==> config.mk <==
export PLATFORM = asap7
export DESIGN_NAME = hazard_ctrl
export DESIGN_NICKNAME = d
export VERILOG_FILES = /design/src/rtl/hazard_ctrl.sv
export SDC_FILE = /design/constraint.sdc
export NUM_CORES = 1
export LEC_CHECK = 0
export BUFFER_PORTS_ARGS = -buffer_cell BUFx4_ASAP7_75t_R
export CAP_MARGIN = 40
export CORE_UTILIZATION = 49
export CORNER = WC
export DETAILED_ROUTE_END_ITERATION = 16
export PLACE_DENSITY = 0.87
export SLEW_MARGIN = 5
export SYNTH_ARGS = -nofsm -noshare
export SYNTH_HDL_FRONTEND = slang
export SYNTH_SLANG_ARGS = --single-unit
==> constraint.sdc <==
# times in ps, capacitances in fF
create_clock -name clk -period 425 [get_ports clk]
set_input_delay 21.25 -clock clk [delete_from_list [all_inputs] [get_ports clk]]
set_output_delay 21.25 -clock clk [all_outputs]
set_load 1 [all_outputs]
==> src/rtl/hazard_ctrl.sv <==
// Pipeline hazard unit: operand forwarding, load-use stall, branch flush and MDU occupancy FSM.
// Optional performance counters (stall_cnt, flush_cnt) are built when HAZARD_PERF_CNT_EN is defined.
module hazard_ctrl #(
  parameter int MDU_LAT = 4
) (
  input  logic        clk,
  input  logic        rst,
  input  logic [4:0]  rs1_d,
  input  logic [4:0]  rs2_d,
  input  logic [4:0]  rs1_e,
  input  logic [4:0]  rs2_e,
  input  logic [4:0]  rd_e,
  input  logic [4:0]  rd_m,
  input  logic [4:0]  rd_w,
  input  logic        regwritem,
  input  logic        regwritew,
  input  logic        resultsrce,
  input  logic        pcsrce,
  input  logic        mdu_start_e,
  output logic [1:0]  forwarda_e,
  output logic [1:0]  forwardb_e,
  output logic        stallf,
  output logic        stalld,
  output logic        stalle,
  output logic        flushd,
  output logic        flushe,
  output logic        bubblem,
  output logic        mdu_busy,
  output logic        mdu_done
`ifdef HAZARD_PERF_CNT_EN
  ,
  output logic [31:0] stall_cnt,
  output logic [31:0] flush_cnt
`endif
);

  typedef enum logic [1:0] {
    IDLE = 2'd0,
    BUSY = 2'd1,
    DONE = 2'd2
  } state_t;

  localparam logic [3:0] CNT_INIT = 4'(MDU_LAT - 3);

  state_t     state;
  logic [3:0] cnt;
  logic       lwstall;

  // All hazard outputs are forced quiet while rst is held.
  always_comb begin
    forwarda_e = 2'b00;
    forwardb_e = 2'b00;
    if (!rst) begin
      if (regwritem && rd_m != '0 && rd_m == rs1_e)      forwarda_e = 2'b10;
      else if (regwritew && rd_w != '0 && rd_w == rs1_e) forwarda_e = 2'b01;
      if (regwritem && rd_m != '0 && rd_m == rs2_e)      forwardb_e = 2'b10;
      else if (regwritew && rd_w != '0 && rd_w == rs2_e) forwardb_e = 2'b01;
    end
  end

  always_comb begin
    lwstall  = !rst && resultsrce && rd_e != '0 && (rd_e == rs1_d || rd_e == rs2_d);
    mdu_busy = !rst && ((state == IDLE && mdu_start_e) || state == BUSY);
    mdu_done = !rst && state == DONE;
    stallf   = lwstall | mdu_busy;
    stalld   = lwstall | mdu_busy;
    stalle   = mdu_busy;
    bubblem  = mdu_busy;
    flushd   = pcsrce & ~mdu_busy & ~rst;
    flushe   = (lwstall | pcsrce) & ~mdu_busy & ~rst;
  end

  // DONE never samples mdu_start_e, so the finishing op cannot retrigger itself.
  always_ff @(posedge clk) begin
    if (rst) begin
      state <= IDLE;
      cnt   <= '0;
    end else begin
      case (state)
        IDLE: begin
          if (mdu_start_e) begin
            if (MDU_LAT == 2) begin
              state <= DONE;
            end else begin
              state <= BUSY;
              cnt   <= CNT_INIT;
            end
          end
        end
        BUSY: begin
          if (cnt == '0) state <= DONE;
          else           cnt   <= cnt - 4'd1;
        end
        DONE:    state <= IDLE;
        default: state <= IDLE;
      endcase
    end
  end

`ifdef HAZARD_PERF_CNT_EN
  always_ff @(posedge clk) begin
    if (rst) begin
      stall_cnt <= '0;
      flush_cnt <= '0;
    end else begin
      if (stallf && stall_cnt != '1) stall_cnt <= stall_cnt + 32'd1;
      if (flushe && flush_cnt != '1) flush_cnt <= flush_cnt + 32'd1;
    end
  end
`endif

endmodule

==> results of run 1 <==
-- critical path, stage by stage, from the launching register on --
cell and delay (ps):
DFFHQNx1 96, INVx1 42, OA21x2 50, AND2x2 38
OR2x2 38, BUFx4 40
-- through the flow --
stage / std cells / instance area, µm² / total power, mW
final: 175 / 17.9 / 0.0556
after global routing: 175 / 17.9 / 0.0574
after CTS: 175 / 17.9 / 0.0558
after detailed placement: 172 / 17.7 / 0.0460
after global placement: 172 / 17.7 / 0.0456
after floorplan: 89 / 11.8 / 0.0333
-- cell families after synthesis --
kind of cell	Yosys count	share of synthesized area (%)
simple gates	35	29.7
xor+xnor	30	40.9
compound gates	9	8.05
buf+inv	9	6.44
flops	6	14.9
-- area by class of cell --
| type | count | area, µm² |
|---|---|---|
| tap | 34 | 0.991 |
| clock buffer | 3 | 0.219 |
| inverter | 5 | 0.277 |
| fill | 109 | 4.40 |
| multi-input combinational | 74 | 9.26 |
| timing repair buffer | 53 | 5.41 |
| sequential | 6 | 1.75 |
-- layer usage --
metal	vias up	GRT usage [%]	wire length, µm
M1	418	-	-
M2	499	13.5	85
M3	83	13.2	116
M4	34	3.60	30
M5	0	6.92	43
M6	0	0	0
M7	-	0	0
-- Yosys cell counts (2+ instances only) --
cell      number
OR4x2          2
XNOR2x2       20
DFFHQNx1       6
AND4x2         2
INVx1          4
BUFx2          3
OR5x1          3
XOR2x2        10
AND3x1         6
OR3x1          4
AO21x1         2
NOR2x1         2
OA21x2         3
NAND2x1        3
AND4x1         5
AOI21x1        2
AND5x1         2
OAI21x1        2
AND2x2         2
-- registers in the layout, summed over array words and instances (netlist names) --
name and flops:
cnt 4, state 2
-- power by group through the flow --
| stage | Clock (mW) | Combinational (mW) | Sequential [mW] |
|---|---|---|---|
| after floorplan | 0 | 0.0179 | 0.0154 |
| after global placement | 0 | 0.0301 | 0.0155 |
| after detailed placement | 0 | 0.0305 | 0.0155 |
| after CTS | 0.0101 | 0.0306 | 0.0152 |
| after global routing | 0.0105 | 0.0316 | 0.0152 |
| final | 0.00997 | 0.0305 | 0.0152 |
-- worst min path at each step --
| stage | start | to | slack, ps | cells after the start |
|---|---|---|---|---|
| 2_1_floorplan | rst | cnt[2]$_SDFFE_PP0P_ | 36 | 2 |
| 3_3_place_gp | rst | cnt[2]$_SDFFE_PP0P_ | 60 | 2 |
| 3_5_place_dp | rst | cnt[2]$_SDFFE_PP0P_ | 61 | 2 |
| 4_1_cts | rst | cnt[2]$_SDFFE_PP0P_ | 2 | 2 |
| 5_1_grt | rst | cnt[2]$_SDFFE_PP0P_ | 2 | 2 |
| 6_report | rst | cnt[2]$_SDFFE_PP0P_ | 3 | 2 |
==> results.ini, run 1 <==
[synthesis]
synthCells=89
synth.net_count=131
synthTopCellsByArea=XNOR2x2 27%, DFFHQNx1 15%, XOR2x2 14%, AND3x1 4.5%, AND4x1 4.3%
yosysTopAreaCell=XNOR2x2
yosys.area.top_type_share_pct=27.3
synth-main-ff-cell=DFFHQNx1
ys_types=25
synth_warnings=1
syn_area_per_cell_um2=0.132
seq_area_frac_synth_pct=14.9
postSynth.asyncResetShare_pct=0
syn_area_um2=11.8
synth_seq_cells=6

[sta]
maxSlewHeadroom_pct=74.3
fin_crit_ps=379
skew_ps=2.27
final.period_utilization_pct=89.2
rsz0062_at_grt=no
tns_ps=0
setup_violations=0
fmax_ghz=2.64
hold_viol=0
worst-slew-pin-transition_ps=82.3
hold_ws_ps=3.26
report.final.slew_viol_count=0
setup_slack_ps=46.1

[clock_network]
clock_latency_ps=52
cts.sinks=6
clkTransAtPathRegs_ps=18
cts-root-buf=BUFx2
cts_buffer_depth=2
cts_tree=done
numCtsBuffers=3
cts_resized=0
post-cts-setup-buffers=0
htreeDepth=1
holdBufCountCts=0

[drt]
drt-total-wl_um=275
drt-initial-drc-count=10
ant_nets=0
wl_per_cell_um=1.57
vias=1034
via_per_inst=5.91
first_pass_iters=2
drcViolationCount=0

[power_and_ir_drop]
p_per_area_mw_per_mm2=3100
seqPwrFrac_pct=27.3
p_switching_mw=0.0151
power_leakage_nw=234
power.share.clock_pct=17.9
p_sw_share_pct=27.2
ir_drop_mv=1.64
internal_power_mw=0.0402
power_frac_comb_pct=54.8

[floorplanning]
die_w_um=6.90
die_y_um=6.90
start_util_pct=52.7
rows=17
coreArea_um2=22.3
io_pins=54
die_area_um2=47.6

[placed_design]
place_hpwl_um=263
place_worst_setup_slack_ps=107
io_buffers=53
place_congestion=0.511

[grt]
first_global_vias=1148
grt_max_degree=9
grt_pass1_wl_um=469
grt-ovfl-total=0
grt_use_total_pct=7.47

[run_status]
outcome=finished clean

[setup_path]
r2r_setup_slack_ps=150
path_class=flop to output port
start_kind=flop
end_kind=output port
rr_endpoint=cnt[3]$_SDFFE_PP0P_
crit_required_ps=404
r2r_cells=4
path_max_fanout=5
r2r_start=cnt[0]$_SDFFE_PP0P_
crit_start=state[0]$_SDFFE_PP0P_
endpoint=stalld
cp.arrival_ps=358

[final_layout]
final_common_cell=BUFx4
area.growth.synth_to_final_pct=52.2
layout.nets=185
fin_util_pct=80.3
final_cell_mix=53 x BUFx4, 20 x XNOR2x2, 10 x XOR2x2, 6 x AND3x1, 6 x DFFHQNx1
diodes=0
drive_gt1_share_pct=69.5

[hold_path]
hold_path_class=input port to flop

[flow_run]
drv_cap=0

No activity file was read; power rests on OpenSTA's default activity.
==> inputs of run 2 (changes only) <==
--- a/config.mk
+++ b/config.mk
@@ -7,10 +7,12 @@
 export LEC_CHECK = 0
 export BUFFER_PORTS_ARGS = -buffer_cell BUFx4_ASAP7_75t_R
 export CAP_MARGIN = 40
-export CORE_UTILIZATION = 49
+export CELL_PAD_IN_SITES_DETAIL_PLACEMENT = 1
+export CELL_PAD_IN_SITES_GLOBAL_PLACEMENT = 1
+export CORE_UTILIZATION = 35
 export CORNER = WC
 export DETAILED_ROUTE_END_ITERATION = 16
-export PLACE_DENSITY = 0.87
+export PLACE_DENSITY_LB_ADDON = 0.1
 export SLEW_MARGIN = 5
 export SYNTH_ARGS = -nofsm -noshare
 export SYNTH_HDL_FRONTEND = slang
==> results.ini, run 2 (synthesis gave the netlist of run 1 again) <==
[setup_path]
r2r_start=state[0]$_SDFFE_PP0P_
path_class=flop to output port
r2r_setup_slack_ps=146
rr_endpoint=cnt[3]$_SDFFE_PP0P_
crit_required_ps=404
end_kind=output port
start_kind=flop
crit_start=state[0]$_SDFFE_PP0P_
r2r_cells=4
path_max_fanout=5
cp.arrival_ps=360

[sta]
hold_viol=0
maxSlewHeadroom_pct=74.0
setup_slack_ps=43.5
skew_ps=3.35
setup_violations=0
final.period_utilization_pct=89.8
fin_crit_ps=381
fmax_ghz=2.62
rsz0062_at_grt=no
tns_ps=0
report.final.slew_viol_count=0
worst-slew-pin-transition_ps=83.4

[final_layout]
max_flop_register=cnt
final_common_cell=BUFx4
drive_gt1_share_pct=69.7
area.growth.synth_to_final_pct=54.8
fin_util_pct=56.1
largest_reg_flops=4
final_cell_mix=53 x BUFx4, 20 x XNOR2x2, 10 x XOR2x2, 6 x AND3x1, 6 x DFFHQNx1
top_regs=cnt: 4 flops, state: 2 flops
layout.nets=186
diodes=0

[floorplanning]
io_pins=54
rows=21
coreArea_um2=32.5
start_util_pct=36.3
die_y_um=7.80
die_w_um=7.80
die_area_um2=60.8

[hold_path]
hold_path_class=input port to flop
holdPathStages=3
min_from=rst
hold_path_end=cnt[2]$_SDFFE_PP0P_

[clock_network]
clock_latency_ps=54
cts_buffer_depth=2
cts.sinks=6
post-cts-setup-buffers=0
cts_tree=done
cts-root-buf=BUFx2
htreeDepth=1
numCtsBuffers=3
clkTransAtPathRegs_ps=20

[grt]
grt-ovfl-total=0
grt_use_total_pct=6.40
grt_pass1_wl_um=479
first_global_vias=1120
grt_max_degree=9

[drt]
drcViolationCount=0
vias=1043
ant_nets=0
wl_per_cell_um=1.65
first_pass_iters=1
drt-total-wl_um=304
via_per_inst=5.67
drt-initial-drc-count=0

[power_and_ir_drop]
power.share.clock_pct=18.4
p_per_area_mw_per_mm2=3080
power_leakage_nw=235
ir_drop_mv=1.28
seqPwrFrac_pct=27.0
internal_power_mw=0.0403
power_frac_comb_pct=54.6
p_switching_mw=0.0155
p_sw_share_pct=27.7

[placed_design]
place_congestion=0.477
io_buffers=53
place_hpwl_um=272
place_worst_setup_slack_ps=105

[run_status]
outcome=finished clean

[flow_run]
drv_cap=0

-- run 2: worst max-delay path by stage --
stage / to / slack (ps) / depth (start not counted)
after floorplan: stallf / 124 / 5
after global placement: stalld / 112 / 5
after detailed placement: stalld / 105 / 5
after CTS: stalld / 42 / 5
after global routing: stallf / 28 / 5
final: stalld / 44 / 5
-- run 2: final cells by class --
class                      count  area (µm²)
clock buffer                   3       0.219
fill                         245        14.2
inverter                       5       0.277
multi-input combinational     74        9.26
sequential                     6        1.75
tap                           42        1.22
timing repair buffer          54        5.48
-- run 2: timing repair --
item / in CTS / in global routing
hold buffers: 0 / 1
resized for setup: 0 / 0
endpoints found under the hold margin: 0 / 1
-- run 2: stage by stage --
stage	instances	hold WS, ps	area, µm²	total power, mW
final	184	24.6	18.2	0.0561
after global routing	184	22.8	18.2	0.0584
after CTS	183	0.808	18.1	0.0565
after detailed placement	180	61.3	17.9	0.0461
after global placement	180	60.6	17.9	0.0458
after floorplan	89	35.8	11.8	0.0333
-- run 2: per-layer routing --
| metal | vias up | track usage (%) | wire [µm] |
|---|---|---|---|
| M7 | - | 0 | 0 |
| M2 | 519 | 12.5 | 118 |
| M1 | 420 | - | - |
| M3 | 63 | 11.9 | 133 |
| M6 | 0 | 0 | 0 |
| M4 | 41 | 2.59 | 19 |
| M5 | 0 | 4.72 | 32 |
-- run 2: power groups by stage --
stage | sequential, mW | combinational (mW) | clock [mW]
floorplan | 0.0154 | 0.0179 | 0
global placement | 0.0155 | 0.0303 | 0
detailed placement | 0.0155 | 0.0306 | 0
CTS | 0.0151 | 0.0307 | 0.0107
global route | 0.0152 | 0.0318 | 0.0114
finish | 0.0151 | 0.0306 | 0.0103
-- run 2: worst max-delay path: stages, from the launching register on --
cell and delay [ps]:
DFFHQNx1 98, INVx1 43, OA21x2 49, AND2x2 37, OR2x2 38, BUFx4 40
==> inputs of run 3 (changes only) <==
--- a/config.mk
+++ b/config.mk
@@ -12,6 +12,7 @@
 export CORE_UTILIZATION = 35
 export CORNER = WC
 export DETAILED_ROUTE_END_ITERATION = 16
+export MAX_ROUTING_LAYER = M5
 export PLACE_DENSITY_LB_ADDON = 0.1
 export SLEW_MARGIN = 5
 export SYNTH_ARGS = -nofsm -noshare
==> results.ini, run 3 (synthesis gave the netlist of run 1 again) <==
[floorplanning]
coreArea_um2=32.5
die_area_um2=60.8
die_y_um=7.80
rows=21
die_w_um=7.80
start_util_pct=36.3
io_pins=54

[final_layout]
layout.nets=185
drive_gt1_share_pct=69.5
final_common_cell=BUFx4
fin_util_pct=55.9
final_cell_mix=53 x BUFx4, 20 x XNOR2x2, 10 x XOR2x2, 6 x AND3x1, 6 x DFFHQNx1
top_regs=cnt: 4 flops, state: 2 flops
max_flop_register=cnt
fillers=246
largest_reg_flops=4
area.growth.synth_to_final_pct=54.2
diodes=0

[placed_design]
place_hpwl_um=276
place_congestion=0.523
io_buffers=53

[setup_path]
path_max_fanout=5
endpoint=stalld
crit_required_ps=404
cp.arrival_ps=361
path_class=flop to output port
rr_endpoint=cnt[3]$_SDFFE_PP0P_
r2r_start=state[0]$_SDFFE_PP0P_
start_kind=flop
crit_start=state[0]$_SDFFE_PP0P_
r2r_setup_slack_ps=144
r2r_cells=4
end_kind=output port

[clock_network]
clkTransAtPathRegs_ps=20
cts-root-buf=BUFx2
clock_latency_ps=54
cts_buffer_depth=2
cts_tree=done
holdBufCountCts=0
cts_resized=0
numCtsBuffers=3
htreeDepth=1
cts.sinks=6
post-cts-setup-buffers=0

[grt]
m3_usage_pct=12.3
grt-ovfl-total=0
grt-busiest-layer=M3
first_global_vias=1142
grt_use_total_pct=8.41
grt_pass1_wl_um=484
grt_max_degree=9
m2_usage_pct=12.3
grt_use_m4_pct=1.68

[sta]
skew_ps=2.91
fmax_ghz=2.62
report.final.slew_viol_count=0
final.period_utilization_pct=90.0
fin_crit_ps=382
hold_viol=0
maxSlewHeadroom_pct=74.0
worst-slew-pin-transition_ps=83.2
tns_ps=0
setup_violations=0
rsz0062_at_grt=no

[power_and_ir_drop]
power_leakage_nw=234
ir_drop_mv=1.23
p_per_area_mw_per_mm2=3090

[drt]
via_per_inst=5.69
wl_per_cell_um=1.67
ant_nets=0
first_pass_iters=1
drt-initial-drc-count=0
drt-total-wl_um=306
drcViolationCount=0
vias=1041

[run_status]
outcome=finished clean

[hold_path]
hold_path_class=input port to flop

[flow_run]
drv_cap=0

==> run 3: cell count changes in the layout (fill, tap and decap cells not counted), sizes merged <==
cell and delta:
BUF -1
==> run 3: where the power goes <==
part | internal [mW] | leakage, nW | total [mW] | switching (mW)
clock | 0.00556 | 2.83 | 0.0103 | 0.00474
sequential | 0.0142 | 15.9 | 0.0151 | 0.000883
combinational | 0.0204 | 215 | 0.0305 | 0.00989
==> run 3: stage by stage <==
step / power (mW) / setup slack (ps) / hold WS [ps] / std cells / cell area (µm²)
2_1_floorplan: 0.0333 / 124 / 35.8 / 89 / 11.8
5_1_grt: 0.0578 / 30.4 / 0.851 / 183 / 18.1
3_5_place_dp: 0.0461 / 105 / 61.5 / 180 / 17.9
4_1_cts: 0.0563 / 41.9 / 1.91 / 183 / 18.1
3_3_place_gp: 0.0458 / 112 / 60.6 / 180 / 17.9
6_report: 0.0560 / 42.7 / 2.05 / 183 / 18.1
==> run 3: per-layer routing <==
metal / vias to the layer above / wire (µm)
M1: 419 / -
M2: 511 / 112
M3: 68 / 134
M4: 43 / 20
M5: 0 / 37
M6: 0 / 0
M7: - / 0
==> run 3: layout make-up <==
type	count	area [µm²]	share of cell area, %
Multi-Input combinational cell	74	9.26	51.0
Timing Repair Buffer	53	5.41	29.8
Sequential cell	6	1.75	9.65
Tap cell	42	1.22	6.75
Inverter	5	0.277	1.53
Clock buffer	3	0.219	1.21
==> run 3: how the worst min path moves through the flow <==
| stage | slack [ps] | to | from | cells after the start |
|---|---|---|---|---|
| 6_report | 2 | cnt[2]$_SDFFE_PP0P_ | rst | 2 |
| 5_1_grt | 0.9 | cnt[2]$_SDFFE_PP0P_ | rst | 2 |
| 4_1_cts | 2 | cnt[2]$_SDFFE_PP0P_ | rst | 2 |
| 3_5_place_dp | 62 | cnt[2]$_SDFFE_PP0P_ | rst | 2 |
| 3_3_place_gp | 61 | cnt[2]$_SDFFE_PP0P_ | rst | 2 |
| 2_1_floorplan | 36 | cnt[2]$_SDFFE_PP0P_ | rst | 2 |
==> run 3: critical path, stage by stage, from the launching register on <==
cell	delay (ps)
DFFHQNx1	98
INVx1	44
OA21x2	50
AND2x2	37
OR2x2	38
BUFx4	40
